File: config.mk
export PLATFORM = asap7
export DESIGN_NAME = tnew_scoreboard
export DESIGN_NICKNAME = d
export VERILOG_FILES = /design/src/rtl/hazard_pkg.sv /design/src/rtl/md_busy_counter.sv /design/src/rtl/tnew_scoreboard.sv
export SDC_FILE = /design/constraint.sdc
export NUM_CORES = 1
export LEC_CHECK = 0
export ABC_AREA = 1
export CAP_MARGIN = 20
export CELL_PAD_IN_SITES_DETAIL_PLACEMENT = 1
export CELL_PAD_IN_SITES_GLOBAL_PLACEMENT = 2
export CORE_MARGIN = 1.5
export CORE_UTILIZATION = 40
export CORNER = BC
export CTS_CLUSTER_DIAMETER = 8
export DETAILED_ROUTE_END_ITERATION = 16
export DONT_BUFFER_PORTS = 1
export PLACE_DENSITY_LB_ADDON = 0.1
export SLEW_MARGIN = 20
export SYNTH_ARGS = -nofsm -noshare
export SYNTH_HDL_FRONTEND = slang
export SYNTH_HIERARCHICAL = 1
export SYNTH_MINIMUM_KEEP_SIZE = 0
export SYNTH_SLANG_ARGS = --single-unit
export TNS_END_PERCENT = 1
File: constraint.sdc
# times in ps, capacitances in fF
create_clock -name clk -period 352 [get_ports clk]
set_clock_uncertainty 10 [all_clocks]
set_input_delay 52.8 -clock clk [delete_from_list [all_inputs] [get_ports clk]]
set_output_delay 52.8 -clock clk [all_outputs]
set_load 0.5 [all_outputs]
File: src/rtl/hazard_pkg.sv
// Shared definitions for the D-stage hazard scoreboard: forward-select
// encoding, stage indices, the in-flight producer record and its ageing rule.
package hazard_pkg;

  localparam int DEF_REG_AW = 5;
  localparam int DEF_TNEW_W = 2;

  // Forward select 0 means "use the register file value".
  localparam int FWD_RF = 0;

  // Stage indices inside the scoreboard (0 is the stage right after D).
  localparam int STG_E = 0;
  localparam int STG_M = 1;
  localparam int STG_W = 2;

  // One in-flight producer: does it write a register, which one, and how
  // many cycles remain until its result exists.
  typedef struct packed {
    logic                  valid;
    logic [DEF_REG_AW-1:0] dst;
    logic [DEF_TNEW_W-1:0] tnew;
  } stage_rec_t;

  // A producer moves one stage closer to its result each cycle; never below 0.
  function automatic logic [DEF_TNEW_W-1:0] tnew_age(input logic [DEF_TNEW_W-1:0] t);
    return (t == '0) ? t : t - DEF_TNEW_W'(1);
  endfunction

endpackage

File: src/rtl/md_busy_counter.sv
// HI/LO busy tracker: reloads with the mult/div latency when a mult/div
// enters E, then counts down to zero; busy while the count is non-zero.
module md_busy_counter #(
  parameter int MD_LAT = 5,
  parameter int CNT_W  = 3
) (
  input  logic clk,
  input  logic reset,
  input  logic load,
  output logic busy
);

  logic [CNT_W-1:0] count_reg;

  // Load on an accepted mult/div, otherwise decay towards zero.
  always_ff @(posedge clk or negedge reset) begin
    if (!reset) begin
      count_reg <= '0;
    end else if (load) begin
      count_reg <= CNT_W'(MD_LAT);
    end else if (count_reg != '0) begin
      count_reg <= count_reg - CNT_W'(1);
    end
  end

  assign busy = (count_reg != '0);

endmodule

File: src/rtl/tnew_scoreboard.sv
// Tnew/Tuse hazard scoreboard beside the D stage. Keeps an aged record of
// every in-flight producer after D, raises stall when a D source is needed
// before its producer has the value, selects the forwarding stage, and
// stalls HI/LO users while a mult/div is busy.
// Optional build macro TNEW_SCOREBOARD_STATS_EN enables the 32-bit
// saturating stall_count; without it stall_count is constant zero.
module tnew_scoreboard
  import hazard_pkg::*;
#(
  parameter int NUM_STAGES = 3,
  parameter int REG_AW     = DEF_REG_AW,
  parameter int TNEW_W     = DEF_TNEW_W,
  parameter int MD_LAT     = 5,
  parameter int MD_CNT_W   = 3,
  parameter int FWD_W      = $clog2(NUM_STAGES + 1)
) (
  input  logic              clk,
  input  logic              reset,
  input  logic              d_valid,
  input  logic [REG_AW-1:0] d_rs,
  input  logic [REG_AW-1:0] d_rt,
  input  logic [TNEW_W-1:0] d_tuse_rs,
  input  logic [TNEW_W-1:0] d_tuse_rt,
  input  logic [REG_AW-1:0] d_dst,
  input  logic [TNEW_W-1:0] d_tnew,
  input  logic              d_md_start,
  input  logic              d_md_use,
  output logic              stall,
  output logic [FWD_W-1:0]  fwd_sel_rs,
  output logic [FWD_W-1:0]  fwd_sel_rt,
  output logic              md_busy,
  output logic [31:0]       stall_count
);

  // Records are sized by the package defaults; REG_AW/TNEW_W must match them.
  stage_rec_t stage_reg [NUM_STAGES];

  logic [NUM_STAGES-1:0] hit_rs;
  logic [NUM_STAGES-1:0] hit_rt;

  logic              rs_hit;
  logic [FWD_W-1:0]  rs_sel;
  logic [TNEW_W-1:0] rs_tnew;
  logic              rt_hit;
  logic [FWD_W-1:0]  rt_sel;
  logic [TNEW_W-1:0] rt_tnew;

  logic data_stall;
  logic md_stall;
  logic md_load;

  // Per-stage match: a live record writing a non-zero register equal to the source.
  generate
    for (genvar gi = 0; gi < NUM_STAGES; gi++) begin : g_match
      assign hit_rs[gi] = stage_reg[gi].valid && (stage_reg[gi].dst != '0) &&
                          (stage_reg[gi].dst == d_rs);
      assign hit_rt[gi] = stage_reg[gi].valid && (stage_reg[gi].dst != '0) &&
                          (stage_reg[gi].dst == d_rt);
    end
  endgenerate

  // Youngest match wins: scan oldest to youngest so the lowest index lands last.
  always_comb begin
    rs_hit  = 1'b0;
    rs_sel  = FWD_W'(FWD_RF);
    rs_tnew = '0;
    rt_hit  = 1'b0;
    rt_sel  = FWD_W'(FWD_RF);
    rt_tnew = '0;
    for (int k = NUM_STAGES - 1; k >= 0; k--) begin
      if (hit_rs[k]) begin
        rs_hit  = 1'b1;
        rs_sel  = FWD_W'(k + 1);
        rs_tnew = stage_reg[k].tnew;
      end
      if (hit_rt[k]) begin
        rt_hit  = 1'b1;
        rt_sel  = FWD_W'(k + 1);
        rt_tnew = stage_reg[k].tnew;
      end
    end
  end

  assign data_stall = d_valid && ((rs_hit && (rs_tnew > d_tuse_rs)) ||
                                  (rt_hit && (rt_tnew > d_tuse_rt)));
  assign md_stall   = d_valid && d_md_use && md_busy;
  assign stall      = data_stall || md_stall;

  // Forward only once the youngest producer's value exists.
  assign fwd_sel_rs = (d_valid && rs_hit && (rs_tnew == '0)) ? rs_sel : FWD_W'(FWD_RF);
  assign fwd_sel_rt = (d_valid && rt_hit && (rt_tnew == '0)) ? rt_sel : FWD_W'(FWD_RF);

  // Shift the pipe: D enters E (bubble on stall), older records age and move on.
  always_ff @(posedge clk or negedge reset) begin
    if (!reset) begin
      for (int i = 0; i < NUM_STAGES; i++) begin
        stage_reg[i] <= '0;
      end
    end else begin
      stage_reg[STG_E] <= {d_valid & ~stall, d_dst, d_tnew};
      for (int i = 1; i < NUM_STAGES; i++) begin
        stage_reg[i] <= {stage_reg[i-1].valid, stage_reg[i-1].dst,
                         tnew_age(stage_reg[i-1].tnew)};
      end
    end
  end

  assign md_load = d_valid && d_md_start && !stall;

  md_busy_counter #(
    .MD_LAT (MD_LAT),
    .CNT_W  (MD_CNT_W)
  ) u_md_busy (
    .clk   (clk),
    .reset (reset),
    .load  (md_load),
    .busy  (md_busy)
  );

`ifdef TNEW_SCOREBOARD_STATS_EN
  logic [31:0] stall_count_reg;

  // Count stalled cycles, holding at the maximum instead of wrapping.
  always_ff @(posedge clk or negedge reset) begin
    if (!reset) begin
      stall_count_reg <= '0;
    end else if (stall && (stall_count_reg != 32'hFFFF_FFFF)) begin
      stall_count_reg <= stall_count_reg + 32'd1;
    end
  end

  assign stall_count = stall_count_reg;
`else
  assign stall_count = 32'd0;
`endif

endmodule

==> run metrics, run 1 <==
Antenna Cells=0; first-pass GRT wire length=874 um; via/cell ratio=5.10; crit path launch=stage_reg[12]$_DFF_PN0_; Root Buffer=BUFx2; setup violators final=0; Relative slew margins=73.2%; #FFs+latches synth=27; worst skew pair latency=between 30 and 40 ps; Starting Density=41.6%; average wire per standard cell=1.69 um; Total Power=0.000302 W; Syn Area/Cell=0.140 um2; crit share post-route=87.7%; Hold Violations, Final=0; max-cap viol count=0; largest cells by area after synthesis=DFFASRHQNx1 34%, XOR2x2 13%, BUFx2 7.8%; hold crit path type=input port to flip-flop; Die Y=around 12 um; largest net degree at the start of global routing=28; die area=around 140 um2; max reg flops=24; Crit Path Class=flip-flop to output pin; Clock Tree Buf Depth=2; Total GRT Usage=under 10%; 1st-iter DRT viols=37; vias in the first global route=1733; number of library cell types mapped by synthesis=26; Leak=17.0 nW; die width=11.6 um; crit path capture type=output pin; post-detail-place hpwl=461 um; Setup TNS=0 ps; CORE AREA=71.9 um2; R2R depth=13; clk sinks=27; status=complete, no violations; Mapped Cells=213; Tightest Pin Transition=85.7 ps; Cell Pwr Density=9070 nW/um2; Post-Route WL=539 um; Hold Crit Depth=2; Setup Buffers After CTS=0; Final min period=approximately 310 ps; most frequent cells in the layout=32 x TIELOx1, 30 x INVx1, 27 x DFFASRHQNx1, 27 x TIEHIx1, 24 x XOR2x2; Port Buf Inserts=0; Max VDD drop=~1.8 mV; unrepaired setup endpoints after global routing=no; hold_ws=4.67 ps; RePlAce Congestion=0.514; Critical Path Fanout Max=4; grt ovf=0; post-route ant nets=0; commonest non-fill, non-tap cell in the layout=TIELOx1; number of buffers created by CTS=3; Synth top area share=34.2%; clock-pin slew on the worst setup and hold paths=34 ps; Cell Rows=31; Arr. time, crit path=246 ps; register area share after synthesis=34.2%; Area Overhead vs Synth=11.6%; max-slew violations=0; Max Freq=3.24 GHz; synth warn=33; Critical Path RT=~290 ps; router iterations before antenna repair=2; # DRC=0; CTS tree=done; leading area contributor after synthesis=DFFASRHQNx1; layout cell share with drive strength beyond 1=30.1%; R2R Path Start=stage_reg[19]$_DFF_PN0_; H-tree lvl count=1; Post-Synthesis Cell Area=29.9 um2; min-delay src=d_valid; fin nets=283; Ports=64; DR vias=between 1500 and 2000; Worst setup SP type=flip-flop
==> power breakdown <==
part	switching (W)	internal [W]
Sequential	0.0000154	0.000109
Clock	0.0000359	0.0000311
Combinational	0.0000595	0.0000518
==> critical path, cell delays in order, from the launching register on <==
cell and delay, ps:
DFFASRHQNx1 58, AND3x1 25, AOI21x1 17, NAND2x1 20, NOR2x2 13, AOI21x1 14
NAND2x2 9, NAND2x1 13, NAND2x1 9, NOR2x1 10, AND3x1 18
==> stage by stage <==
step                      util [%]  cells  instance area (um2)  worst slack [ps]
after floorplan                  -    269                 32.3              90.6
after global placement        44.3    299                 31.8              76.7
after detailed placement      44.3    299                 31.8              73.9
after CTS                     46.4    318                 33.4              40.1
after global routing          46.4    318                 33.4              30.1
final                         46.4    318                 33.4              43.3
==> metal layers <==
metal / GRT usage, % / up-vias / wire [um]
M1: - / 636 / -
M2: 11.1 / 862 / 217
M3: 9.26 / 82 / 227
M4: 1.82 / 41 / 44
M5: 2.91 / 0 / 49
M6: 0 / 0 / 0
M7: 0 / - / 0
==> synth_stat cells <==
cell,n
NAND2x2,5
INVx2,2
AND5x1,2
AND3x1,2
AND3x4,1
BUFx2,32
DFFASRHQNx1,27
NAND2x1,14
NAND3x1,10
NOR2x2,6
NAND3x2,3
OR2x2,1
XNOR2x2,7
AO21x1,4
NOR3x1,1
INVx1,30
NOR3x2,2
AOI21x1,6
OAI21x1,10
TIELOx1,1
INVx4,1
TIEHIx1,2
XOR2x2,24
AND2x2,5
INVx3,1
NOR2x1,14
==> cells by family (layout without fill, tap and decap cells) <==
kind of cell	Yosys count	in the layout	synth area share [%]
and+or+nand+nor	66	66	28.1
buffers and inverters	66	53	13.1
xor gates and xnor gates	31	31	16.6
DFF	27	27	34.2
AOI/OAI and AO/OA	20	20	7.41
other	3	59	0.439
==> worst paths after layout <==
kind,slack [ps],endpoint
setup reg to reg,69,u_md_busy/count_reg[1]$_DFFE_PN0P_
setup / recovery,43,fwd_sel_rt[1]
min in group asynchronous,11,stage_reg[13]$_DFF_PN0_
hold / removal,5,stage_reg[23]$_DFF_PN0_
max in group asynchronous,299,stage_reg[8]$_DFF_PN0_
hold reg to reg,24,stage_reg[15]$_DFF_PN0_
==> area by class of cell <==
| class | instances | area [um2] |
|---|---|---|
| Fill cell | 499 | 38.5 |
| Timing Repair Buffer | 15 | 1.09 |
| Tie cell | 59 | 2.58 |
| Clock buffer | 4 | 0.452 |
| Sequential cell | 27 | 10.2 |
| Tap cell | 62 | 1.81 |
| Multi-Input combinational cell | 117 | 15.6 |
| Inverter | 34 | 1.59 |
==> repair_timing <==
action | CTS | global route
endpoints found under the hold margin | 34 | 0
hold buffers | 15 | 0
gates resized for setup | 0 | 0
Note: power is estimated with default switching activity, not from simulation.
==> run 2: changes to the inputs <==
CORE_UTILIZATION = 36   (was 40)
clock period = 283 ps   (was 352 ps; I/O delays follow)
==> run 2 against run 1 <==
The flow now finishes with violations (setup timing); clock-buffer cell count did not move; combinational power rose by 32%; sequential cell count did not move; final area rose by 3.8%; critical path depth fell by 1; first-iteration DRC count fell by 14%; worst hold slack got worse by 2.8 ps; sequential share of layout area fell by 1.1 points; global-route usage fell by 0.38 points; final cell count rose by 4.7%; critical endpoint unchanged; largest power group unchanged.
==> run metrics, run 2 (synthesis results as in run 1) <==
Die Y=12.1 um (+4.0%); max-slew violations=0 (unchanged); Clock Tree Buf Depth=2 (unchanged); average wire per standard cell=1.64 um (-3.4%); Placed Cells=303 (+1.3%); Reg-to-Reg End=u_md_busy/count_reg[1]$_DFFE_PN0P_; critical-path cell list=AND3x1 > AOI21x1 > NAND3x1 > BUFx6f > NAND3x1 > AOI21x1 > AO21x1 > NOR2x1 > AND3x1; # fillers=537 (+7.6%); hold crit path type=input port to flip-flop; worst path bufs/invs=1 (+1); via/cell ratio=4.98 (-2.4%); Max VDD drop=2.42 mV (+38%); CTS tree=done; Crit Path Class=flip-flop to output pin; failing checks=setup timing; Sw Ratio=38.6% (+1.9 points); Cell Rows=33 (+6.5%); Final min period=294 ps; Arr. time, crit path=241 ps (-5 ps); min-delay src=d_dst[2]; Antenna Cells=0 (unchanged); Critical Path RT=231 ps (-59 ps); part of the power in registers=42.5% (+1.5 points); setup ws final=-10.5 ps (-53.8 ps); grt ovf=0 (unchanged); Critical Path Slowest Stage Cell=DFFASRHQNx1; crit path capture type=output pin; switching power=0.000140 W (+26%); Port Buf Inserts=0 (unchanged); Cell Pwr Density=10500 nW/um2 (+16%); M4 wire length=35 um (-20%); hold endpoint=stage_reg[20]$_DFF_PN0_; cell internal pwr=0.000223 W (+16%); Starting Density=37.0% (-4.6 points); post-detail-place hpwl=470 um (+1.8%); status=finished with violations; fin nets=294 (+3.9%); max reg flops=24 (unchanged); post-route ant nets=0 (unchanged); Worst setup SP type=flip-flop; crit share post-route=104%; Post-Layout Cell Count=333 (+4.7%); router iterations before antenna repair=2 (unchanged); 1st-iter DRT viols=32 (-14%); die area=147 um2 (+8.2%); Ports=64 (unchanged); Hold Crit Depth=2 (unchanged); setup violators final=4 (+4); Area Overhead vs Synth=15.9%; combinational power share=40.5% (+3.7 points); first-pass GRT wire length=877 um (+0.34%); R2R setup slack=-1 ps (-70 ps); Root Buffer=BUFx2; clock network fraction of total power=17.0% (-5.2 points); unrepaired setup endpoints after global routing=yes; R2R Path Start=stage_reg[11]$_DFF_PN0_; Relative slew margins=73.0% (-0.22 points); commonest non-fill, non-tap cell in the layout=TIELOx1; Hold Violations, Final=0 (unchanged); CORE AREA=80.8 um2 (+12%); number of buffers created by CTS=3 (unchanged); max-cap viol count=0 (unchanged); largest stage delay on the critical path=58 ps (about the same); R2R depth=15 (+2); RePlAce Congestion=0.516 (+0.51%); Post-Route WL=545 um (+1.1%); Tightest Pin Transition=86.4 ps (+0.717 ps); clock-pin slew on the worst setup and hold paths=33 ps (about the same); worst skew pair latency=38 ps (about the same); delay-heaviest family, CP=simple AND/OR/NAND/NOR gates; layout cell share with drive strength beyond 1=35.6% (+5.5 points); M3 wire len=231 um (+1.8%); most frequent cells in the layout=32 x TIELOx1, 27 x INVx1, 27 x DFFASRHQNx1, 27 x TIEHIx1, 24 x XOR2x2; die width=12.1 um (+4.0%); Total GRT Usage=4.70% (-0.38 points); Max Freq=3.41 GHz; placed instance area=31.9 um2 (+0.37%); fin area=34.6 um2 (+3.8%); Leak=18.2 nW (+7.3%); DR vias=1657 (+2.2%); vias in the first global route=1671 (-3.6%); # DRC=0 (unchanged); Critical Path Fanout Max=4 (unchanged); wl on M2=229 um (+5.5%); largest net degree at the start of global routing=28 (unchanged); crit path launch=stage_reg[12]$_DFF_PN0_; H-tree lvl count=1 (unchanged); clk sinks=27 (unchanged)
[run 2: changes by cell type in the layout (fill, tap and decap cells not counted), sizes merged]
cell  change
BUF      +11
[run 2: worst register-to-register path: cells and delay by family, from the launching register on]
kind	cells	stage delay, ps
flops	1	56
simple gates	9	119
compound gates	3	44
buf+inv	3	43
[run 2: power by group through the flow]
stage / sequential [W] / clock, W / combinational, W
after global routing: 0.000156 / 0.0000668 / 0.000156
after global placement: 0.000158 / 0 / 0.000132
after floorplan: 0.000156 / 0 / 0.000135
after CTS: 0.000155 / 0.0000641 / 0.000140
after detailed placement: 0.000158 / 0 / 0.000132
final: 0.000154 / 0.0000618 / 0.000147
[run 2: how the worst max path moves through the flow]
stage	endpoint	cells past startpoint
after floorplan	u_md_busy/count_reg[1]$_DFFE_PN0P_	13
after global placement	u_md_busy/count_reg[1]$_DFFE_PN0P_	14
after detailed placement	u_md_busy/count_reg[1]$_DFFE_PN0P_	14
after CTS	fwd_sel_rt[1]	10
after global routing	fwd_sel_rt[1]	9
final	fwd_sel_rt[1]	9
[run 2: stage by stage]
stage          total power (W)  worst slack (ps)  hold slack (ps)  utilization (%)  TNS [ps]
3_3_place_gp          0.000290              6.41             16.2             39.5         0
3_5_place_dp          0.000291              6.29             16.2             39.5         0
5_1_grt               0.000379             -21.3            0.350             42.8     -90.5
4_1_cts               0.000359             -14.4            0.496             41.6     -44.3
2_1_floorplan         0.000290              21.6             15.5                -         0
6_report              0.000363             -10.5             1.83             42.8     -29.2
[run 2: layout make-up]
cell class	instances	area [um2]	area share, %
clock buffer	4	0.292	0.842
inverter	34	1.63	4.72
multi-input combinational	117	15.9	45.9
sequential	27	10.2	29.6
tap	66	1.92	5.56
tie	59	2.58	7.45
timing repair buffer	26	2.06	5.94
[run 2: what timing repair did]
action,in CTS,in global routing
pin swaps,10,9
hold buffers,16,3
resized for setup,1,6
endpoints found under the setup margin,5,6
setup buffers,2,5
hold endpoints to repair,35,3
[run 2: routing by layer]
metal,global-route usage (%),part of all wire [%]
M2,10.9,42
M3,8.37,42
M4,1.34,6.4
M5,2.60,8.8
M6,0,0
M7,0,0
